`config.mk`:
```
export PLATFORM = ihp-sg13g2
export DESIGN_NAME = r_empty
export DESIGN_NICKNAME = d
export VERILOG_FILES = /design/src/rtl/r_empty.sv
export SDC_FILE = /design/constraint.sdc
export NUM_CORES = 1
export LEC_CHECK = 0
export BUFFER_PORTS_ARGS = -buffer_cell sg13g2_buf_2
export CORE_MARGIN = 22
export CORE_UTILIZATION = 41
export CTS_CLUSTER_DIAMETER = 200
export DETAILED_ROUTE_END_ITERATION = 10
export GPL_TIMING_DRIVEN = 0
export MAX_ROUTING_LAYER = Metal4
export PLACE_DENSITY = 0.67
export SKIP_LAST_GASP = 1
export SYNTH_ARGS = -nofsm -noshare
export SYNTH_HDL_FRONTEND = slang
export SYNTH_SLANG_ARGS = --single-unit
```
`constraint.sdc`:
```
create_clock -name clk -period 1.4 [get_ports clk]
set_clock_uncertainty 0.2 [all_clocks]
set_input_delay 0.14 -clock clk [delete_from_list [all_inputs] [get_ports clk]]
set_output_delay 0.14 -clock clk [all_outputs]
set_load 0.005 [all_outputs]
```
`src/rtl/r_empty.sv`:
```
// Read-side empty/almost-empty logic for an async FIFO: w_ptr synchronizer, read pointer, flags.
// Optional occupancy output r_level is built when macro R_EMPTY_LEVEL_EN is defined.
module r_empty #(
  parameter int unsigned ADDR_SIZE           = 3,
  parameter int unsigned ALMOST_EMPTY_THRESH = 2
) (
  input  logic                 clk,
  input  logic                 rst,
  input  logic [ADDR_SIZE:0]   w_ptr,
  input  logic                 r_en,
  output logic [ADDR_SIZE-1:0] r_addr,
  output logic [ADDR_SIZE:0]   r_ptr,
  output logic                 empty,
  output logic                 almost_empty,
  output logic                 underflow
`ifdef R_EMPTY_LEVEL_EN
  ,output logic [ADDR_SIZE:0]  r_level
`endif
);

  localparam int unsigned PW = ADDR_SIZE + 1;

  function automatic logic [PW-1:0] gray2bin(input logic [PW-1:0] g);
    logic [PW-1:0] b;
    for (int i = 0; i < int'(PW); i++) begin
      b[i] = ^(g >> i);
    end
    return b;
  endfunction

  logic [PW-1:0] wq1_q, wq2_q;
  logic [PW-1:0] r_bin_q, r_bin_d;
  logic [PW-1:0] r_ptr_q, r_ptr_d;
  logic [PW-1:0] occ_d;
  logic          empty_q, empty_d;
  logic          almost_empty_q, almost_empty_d;
  logic          underflow_q, underflow_d;
  logic          rd_ok;

  // Next-state pointer and flag computation from the post-read pointer and synced w_ptr
  always_comb begin
    rd_ok          = r_en & ~empty_q;
    r_bin_d        = r_bin_q + PW'(rd_ok);
    r_ptr_d        = r_bin_d ^ (r_bin_d >> 1);
    empty_d        = (r_ptr_d == wq2_q);
    occ_d          = gray2bin(wq2_q) - r_bin_d;
    almost_empty_d = empty_d | (occ_d <= PW'(ALMOST_EMPTY_THRESH));
    underflow_d    = underflow_q | (r_en & empty_q);
  end

  always_ff @(posedge clk) begin
    if (rst) begin
      wq1_q          <= '0;
      wq2_q          <= '0;
      r_bin_q        <= '0;
      r_ptr_q        <= '0;
      empty_q        <= 1'b1;
      almost_empty_q <= 1'b1;
      underflow_q    <= 1'b0;
    end else begin
      wq1_q          <= w_ptr;
      wq2_q          <= wq1_q;
      r_bin_q        <= r_bin_d;
      r_ptr_q        <= r_ptr_d;
      empty_q        <= empty_d;
      almost_empty_q <= almost_empty_d;
      underflow_q    <= underflow_d;
    end
  end

`ifdef R_EMPTY_LEVEL_EN
  logic [PW-1:0] level_q;

  always_ff @(posedge clk) begin
    if (rst) begin
      level_q <= '0;
    end else begin
      level_q <= occ_d;
    end
  end

  assign r_level = level_q;
`endif

  assign r_addr       = r_bin_q[ADDR_SIZE-1:0];
  assign r_ptr        = r_ptr_q;
  assign empty        = empty_q;
  assign almost_empty = almost_empty_q;
  assign underflow    = underflow_q;

endmodule

```
==> flow_summary.ini, run 1 <==
[status]
run_status = complete, but fails checks
failed_checks = setup timing

[worst_setup_path]
worstSetupStartpointType = flop
worst_ep_required_time_ns = 1.26
critical_path_peak_fanout = 4
critical_path_arrival_ns = 1.28
critPathKind = flop to flop
type_of_destination_of_the_critical_path = flop

[power_and_ir_drop]
pwr_density_cell_nw_per_um2 = 461
static-leakage-power_nw = 132
ir_drop_worst_case_vdd_mv = 2.09

[grt]
global_route.usage.total = 0.0487
grt_max_degree = 9
number_of_antenna_violations_at_the_first_check_in_global_routing = 0
grt_pass1_wl_mm = 4.54
grt_remaining_overflow = 0
first_global_vias = 726

[sta]
finalMaxSlewViolations = 0
setup_repair_after_global_routing_missed_its_margin = yes
final.period_utilization = 1.02
fmaxAchievable_ghz = 0.703
timing_hold_violations_final = 0
slew_headroom = 0.920
max_fanout_violation_count = 0
timing.final.crit_period_ns = 1.42
postLayoutSetupSlackWorst_ns = -0.0220
final_setup_vio_count = 1
transition_time_of_the_tightest_slew_check_pin_ns = 0.201

[placed_design]
globalplace.congestion = 0.606
numPortBuffers = 15
place.detailed.instances = 138
post-dp-hpwl_mm = 2.09
dp_slack_ns = -0.163

[job]
drv.max_cap_violation_count = 0

[routing]
vias_per_cell = 4.79
drtIter0Drc = 63
drt_first_pass_iters = 4
totalWireLength_mm = 2.83
routedWlPerCell_um = 17.7
drt_drc_violations_left = 0
antenna_left = 0
vias = 767

[logic_synthesis]
post_synth.cell_area_avg_um2 = 17.1
synth_sequential_area_ratio = 0.501
synth_cell_types = 23
synth_cells = 103
ys_seq_elements = 18
synth_area_um2 = 1760
total_number_of_yosys_warnings = 1

[floorplanning]
initial_utilization = 0.420
total_core_area_um2 = 4190
die-height_um = 110
ios = 17
fp-row-count = 17
tap-cell-count = 0
floorplan.die_area_um2 = 12000
floorplan.die.width_um = 110

[worst_hold_path]
hp-class = flop to flop

[layout]
finish.net_count = 167
instances_no_fill = 160
layout_common_cells = buf_2, tiehi, nor2_1, dfrbpq_1, buf_1
num_antenna_cells = 0
final_layout_size_suffix_gt1_frac = 0.181
layout_commonest_cell = buf_2
area.growth.synth_to_final_pct = 30.1

[clock_tree]
clock_latency_ns = 0.18
cts-root-buf = buf_2
cts_tree = done
cts.htree.levels = 2
max-clock-path-buffers = 2
clkSinkCount = 18
cts.clk_slew.worst_paths_ns = 0.05
cts_buffers = 5
## worst max-delay path: stages (launching register included)
cell and delay (ns):
dfrbpq_2 0.20, nand3b_1 0.18, buf_1 0.13, nor2_1 0.18, a21oi_1 0.08, o21ai_1 0.07
mux2_1 0.18, o21ai_1 0.08
## cell families after synthesis
| logic type | count (synthesis) | synth area share |
|---|---|---|
| and+or+nand+nor | 41 | 0.193 |
| DFF | 18 | 0.501 |
| AOI/OAI and AO/OA | 16 | 0.0855 |
| xor gates and xnor gates | 11 | 0.0906 |
| buffers and inverters | 11 | 0.0412 |
| muxes | 5 | 0.0855 |
| other | 1 | 0.00412 |
## Yosys cell counts
library cell	instances	area share
nor2_1	17	0.070
o21ai_1	9	0.046
xnor2_1	9	0.074
nand2b_1	1	0.0051
mux2_1	2	0.021
nand3_1	2	0.010
or2_1	1	0.0051
or3_1	1	0.0072
nor3_1	3	0.015
a21oi_1	5	0.026
inv_1	6	0.019
xor2_1	2	0.016
a21o_1	1	0.0072
nand3b_1	1	0.0072
a22oi_1	1	0.0062
mux4_1	3	0.065
dfrbpq_1	18	0.50
nand2_1	5	0.021
buf_2	2	0.010
buf_1	3	0.012
nor2b_1	9	0.046
tiehi	1	0.0041
and2_1	1	0.0051
## sequential cells by signal, indices dropped and copies added, names as in the netlist
signal	cells
almost_empty	1
empty	1
underflow	1
wq1_q	4
r_bin_q	4
wq2_q	4
r_ptr	3
## area by class of cell
type	instances	area, um^2
Clock inverter	2	10.9
Multi-Input combinational cell	73	804
Inverter	6	34.5
Fill cell	232	1900
Timing Repair Buffer	33	339
Clock buffer	5	45.4
Tie cell	18	131
Buffer	5	39.9
Sequential cell	18	887
## stage by stage
step / utilization / area (um^2) / total power [mW] / hold WS (ns) / setup TNS [ns]
floorplan: - / 1890 / 0.824 / 0.0301 / 0
global placement: 0.482 / 2020 / 0.852 / 0.0479 / -0.0795
detailed placement: 0.487 / 2040 / 0.861 / 0.0504 / -0.228
CTS: 0.539 / 2260 / 1.06 / 0.0665 / -0.00399
global route: 0.546 / 2290 / 1.10 / 0.0711 / -0.158
finish: 0.546 / 2290 / 1.06 / 0.0644 / -0.0220
## metal layers
layer / global-route usage / routed length (um) / part of all wire / vias to the layer above
Metal1: - / - / - / 450
Metal2: 0.0946 / 1630 / 0.58 / 285
Metal3: 0.0491 / 1080 / 0.38 / 32
Metal4: 0.00240 / 122 / 0.043 / 0
Metal5: - / 0 / 0 / -
## power by group
group,internal (mW),switching (mW)
sequential,0.724,0.00896
combinational,0.0795,0.0633
clock,0.0751,0.107
total,0.878,0.179
## final timing paths
| kind | endpoint | startpoint | depth (start not counted) | slack [ns] |
|---|---|---|---|---|
| min reg2reg | wq2_q[0]$_SDFF_PP0_ | wq1_q[0]$_SDFF_PP0_ | 1 | 0.06 |
| min | wq2_q[0]$_SDFF_PP0_ | wq1_q[0]$_SDFF_PP0_ | 1 | 0.06 |
| max | almost_empty$_SDFF_PP1_ | empty$_SDFF_PP1_ | 7 | -0.02 |
| max reg2reg | almost_empty$_SDFF_PP1_ | empty$_SDFF_PP1_ | 7 | -0.02 |
## what timing repair did
action,in CTS,in global routing
hold endpoints to repair,10,0
resized for setup,5,2
hold buffers,7,0
endpoints found under the setup margin,2,2
setup buffers,5,3
pin swaps,4,2
Note: power is estimated with default switching activity, not from simulation.
==> run 2, diff against run 1 <==
Settings changed: PLACE_DENSITY 0.67 to 0.64.
Clock period 1.4 ns to 1.8 ns, I/O delays scaled along.
==> flow_summary.ini, run 2 (synthesized netlist as in run 1, its figures left out) <==
[status]
run_status = finished, final reports clean

[sta]
timing_hold_violations_final = 0
fmaxAchievable_ghz = 0.575
final_setup_vio_count = 0
slew_headroom = 0.913
max_fanout_violation_count = 0
worst_hold_slack_ns = 0.0309
timing.final.crit_period_ns = 1.74
postLayoutSetupSlackWorst_ns = 0.0609
transition_time_of_the_tightest_slew_check_pin_ns = 0.219
setup_repair_after_global_routing_missed_its_margin = no
finalSetupTns_ns = 0
final.period_utilization = 0.966
finalMaxSlewViolations = 0

[floorplanning]
total_core_area_um2 = 4190
tap-cell-count = 0
fp-row-count = 17
initial_utilization = 0.420
ios = 17
die-height_um = 110
floorplan.die_area_um2 = 12000
floorplan.die.width_um = 110

[placed_design]
globalplace.congestion = 0.596
place.detailed.instances = 138
placedInstanceArea_um2 = 2040
numPortBuffers = 15
dp_slack_ns = 0.208
post-dp-hpwl_mm = 2.19

[layout]
final_layout_size_suffix_gt1_frac = 0.153
finish.net_count = 157
instances_no_fill = 150
num-fill-cells = 246
layout_common_cells = buf_2, dfrbpq_1, tiehi, nor2_1
reg.largest.list = r_bin_q x4, wq1_q x4, wq2_q x4
area.growth.synth_to_final_pct = 23.9
final_area_um2 = 2180
layout_commonest_cell = buf_2
post-route-util = 0.520
num_antenna_cells = 0

[clock_tree]
clkSinkCount = 18
clock_latency_ns = 0.19
max-clock-path-buffers = 2
cts-root-buf = buf_2
cts_tree = done
cts_post_setup_buffers_inserted = 0
cts.clk_slew.worst_paths_ns = 0.06
cts.htree.levels = 2
cts_buffers = 5

[routing]
vias_per_cell = 5.05
drt_drc_violations_left = 0
routedWlPerCell_um = 18.7
antenna_left = 0
drt_first_pass_iters = 4
vias = 757
drtIter0Drc = 30
totalWireLength_mm = 2.80

[worst_setup_path]
crit_buf_inv = 2
timing.critical_path.mode_cell = o21ai_1
critical_path_arrival_ns = 1.59
critical-path-max-stage-delay_ns = 0.34
timing.critical_path.cells = dlygate4sd3_1 > buf_2 > nand3b_1 > nor3_1 > o21ai_1 > mux4_1 > mux2_1 > o21ai_1
worstSetupStartpointType = primary input
critPathKind = primary input to flop
worst_ep_required_time_ns = 1.66
critPathTopFamily = buffers and inverters
timing.reg2reg.setup_slack_ns = 0.22
critical_path_peak_fanout = 5
type_of_destination_of_the_critical_path = flop
critPathSlowestCell = dlygate4sd3_1

[grt]
grt_remaining_overflow = 0
global_route.usage.total = 0.0487
grt_pass1_wl_mm = 4.58
grt_max_degree = 9
number_of_antenna_violations_at_the_first_check_in_global_routing = 0
first_global_vias = 736

[power_and_ir_drop]
ir_drop_worst_case_vdd_mv = 2.77
pwr_density_cell_nw_per_um2 = 372
static-leakage-power_nw = 134
total_power_mw = 0.812

[job]
drv.max_cap_violation_count = 0

[worst_hold_path]
hp-class = primary input to flop
## run 2: cell types whose count changed in the layout (fill, tap and decap cells not counted), sizes merged
| cell | delta |
|---|---|
| dlygate4sd3 | -2 |
| buf | -8 |
## run 2: cell type report
type / instances / area (um^2) / share of cell area
Inverter: 6 / 32.7 / 0.0150
Buffer: 5 / 39.9 / 0.0183
Multi-Input combinational cell: 73 / 800 / 0.367
Tie cell: 18 / 131 / 0.0599
Timing Repair Buffer: 23 / 241 / 0.111
Clock buffer: 5 / 45.4 / 0.0208
Clock inverter: 2 / 10.9 / 0.00499
Sequential cell: 18 / 882 / 0.404
## run 2: worst paths after layout
check,start,to,depth (start not counted)
setup / recovery,r_en,almost_empty$_SDFF_PP1_,8
hold / removal,rst,r_ptr[1]$_SDFF_PP0_,2
setup reg to reg,r_bin_q[0]$_SDFF_PP0_,almost_empty$_SDFF_PP1_,6
hold reg to reg,wq1_q[2]$_SDFF_PP0_,wq2_q[2]$_SDFF_PP0_,1
## run 2: where the power goes
group          internal, mW  switching, mW
Combinational        0.0531         0.0468
Sequential            0.561        0.00819
Clock                0.0585         0.0848
## run 2: layer usage
layer / vias to the layer above / GRT usage / routed length, um
Metal3: 18 / 0.0467 / 1060
Metal5: - / - / 0
Metal2: 309 / 0.100 / 1690
Metal4: 0 / 0 / 54
Metal1: 430 / - / -
## run 2: worst register-to-register path: cells and delay by family (launching register included)
family | cells | stage delay, ns
flip-flops | 1 | 0.24
AO/OA/AOI/OAI | 2 | 0.22
multiplexers | 2 | 0.35
AND/OR/NAND/NOR | 2 | 0.44
## run 2: what timing repair did
item                                    CTS  global route
gates resized for setup                   0             1
endpoints found under the setup margin    0             1
endpoints found under the hold margin     5             0
hold buffers                              5             0
==> run 3, diff against run 2 <==
Settings changed: CTS_BUF_LIST set to sg13g2_buf_8.
==> flow_summary.ini, run 3 (synthesized netlist as in run 1, its figures left out) <==
[layout]
final_layout_size_suffix_gt1_frac = 0.148
layout_common_cells = dfrbpq_1, tiehi, buf_2, nor2_1
post-route-util = 0.533
instances_no_fill = 149
num_antenna_cells = 0
finish.net_count = 156
reg.largest.list = r_bin_q x4, wq1_q x4, wq2_q x4
area.growth.synth_to_final_pct = 27.0
num-fill-cells = 242

[worst_setup_path]
critical_path_peak_fanout = 5
critical_path_arrival_ns = 1.35
worstSetupStartpointType = flop
type_of_destination_of_the_critical_path = flop
worst_ep_required_time_ns = 1.61
critPathKind = flop to flop

[sta]
fmaxAchievable_ghz = 0.649
final.period_utilization = 0.855
timing_hold_violations_final = 0
finalSetupTns_ns = 0
slew_headroom = 0.914
setup_repair_after_global_routing_missed_its_margin = no
timing.final.crit_period_ns = 1.54
max_fanout_violation_count = 0
finalMaxSlewViolations = 0
final_setup_vio_count = 0
transition_time_of_the_tightest_slew_check_pin_ns = 0.216

[clock_tree]
cts_buffers = 5
clock_latency_ns = 0.14
clkSinkCount = 18
cts.clk_slew.worst_paths_ns = 0.02
cts-root-buf = buf_8
cts.htree.levels = 2
cts_resized = 0
cts_tree = done
max-clock-path-buffers = 2

[grt]
grt_pass1_wl_mm = 4.59
first_global_vias = 735
number_of_antenna_violations_at_the_first_check_in_global_routing = 0
grt_max_degree = 9
grt_remaining_overflow = 0
global_route.usage.total = 0.0492

[power_and_ir_drop]
switching_share = 0.162
pwr_density_cell_nw_per_um2 = 440
share_seq_of_total_power = 0.583
total_switching_power_mw = 0.159
ir_drop_worst_case_vdd_mv = 2.47
cellInternalPower_mw = 0.824
power.share.clock = 0.317
static-leakage-power_nw = 132
comb_power_frac = 0.100

[placed_design]
post-dp-hpwl_mm = 2.19
place.detailed.instances = 138
numPortBuffers = 15
globalplace.congestion = 0.596

[floorplanning]
floorplan.die_area_um2 = 12000
ios = 17
tap-cell-count = 0
floorplan.die.width_um = 110
die-height_um = 110
fp-row-count = 17
total_core_area_um2 = 4190
initial_utilization = 0.420

[routing]
vias_per_cell = 5.15
drt_first_pass_iters = 4
drtIter0Drc = 30
totalWireLength_mm = 2.80
vias = 767
routedWlPerCell_um = 18.8
drt_drc_violations_left = 0
antenna_left = 0

[worst_hold_path]
hp-class = primary input to flop

[job]
drv.max_cap_violation_count = 0

[status]
run_status = finished, final reports clean
run 3: critical path: stages (launching register included):
cell	delay (ns)
dfrbpq_1	0.23
nand3b_1	0.22
nor3_1	0.19
o21ai_1	0.13
mux4_1	0.23
mux2_1	0.12
o21ai_1	0.09
run 3: final cells by class:
cell class	instances	area, um^2	share of cell area
Buffer	5	39.9	0.0178
Clock buffer	5	118	0.0527
Clock inverter	2	10.9	0.00487
Inverter	6	32.7	0.0146
Multi-Input combinational cell	73	800	0.358
Sequential cell	18	882	0.394
Tie cell	18	131	0.0584
Timing Repair Buffer	22	223	0.0998
run 3: repair_timing:
item,in CTS,in global routing
hold endpoints to repair,4,0
setup buffers,0,0
hold buffers,4,0
run 3: through the flow:
stage / area (um^2) / hold slack (ns) / setup WS, ns / power [mW]
floorplan: 1890 / 0.0464 / 0.455 / 0.641
finish: 2240 / 0.0460 / 0.260 / 0.984
global route: 2240 / 0.0590 / 0.145 / 1.02
CTS: 2240 / 0.0371 / 0.256 / 0.992
detailed placement: 2040 / 0.0478 / 0.208 / 0.670
global placement: 2020 / 0.0476 / 0.315 / 0.663
run 3: final timing paths:
| check | start | to | slack, ns | cells past startpoint |
|---|---|---|---|---|
| worst max register to register | r_bin_q[0]$_SDFF_PP0_ | almost_empty$_SDFF_PP1_ | 0.26 | 6 |
| worst min register to register | wq1_q[0]$_SDFF_PP0_ | wq2_q[0]$_SDFF_PP0_ | 0.05 | 1 |
| worst min-delay path | r_en | underflow$_SDFF_PP0_ | 0.05 | 3 |
| worst max-delay path | r_bin_q[0]$_SDFF_PP0_ | almost_empty$_SDFF_PP1_ | 0.26 | 6 |
run 3: power by group through the flow:
| stage | registers (mW) | logic [mW] | clock network [mW] |
|---|---|---|---|
| finish | 0.574 | 0.0984 | 0.312 |
| global placement | 0.577 | 0.0864 | 0 |
| CTS | 0.573 | 0.0980 | 0.320 |
| global route | 0.575 | 0.108 | 0.338 |
| detailed placement | 0.578 | 0.0925 | 0 |
| floorplan | 0.576 | 0.0647 | 0 |
run 3: layer usage:
metal   part of all wire  vias up  GRT usage  wire (um)
Metal5                 0        -          -          0
Metal4             0.032        0          0         89
Metal3              0.37       27     0.0476       1040
Metal2              0.60      309      0.101       1670
Metal1                 -      431          -          -
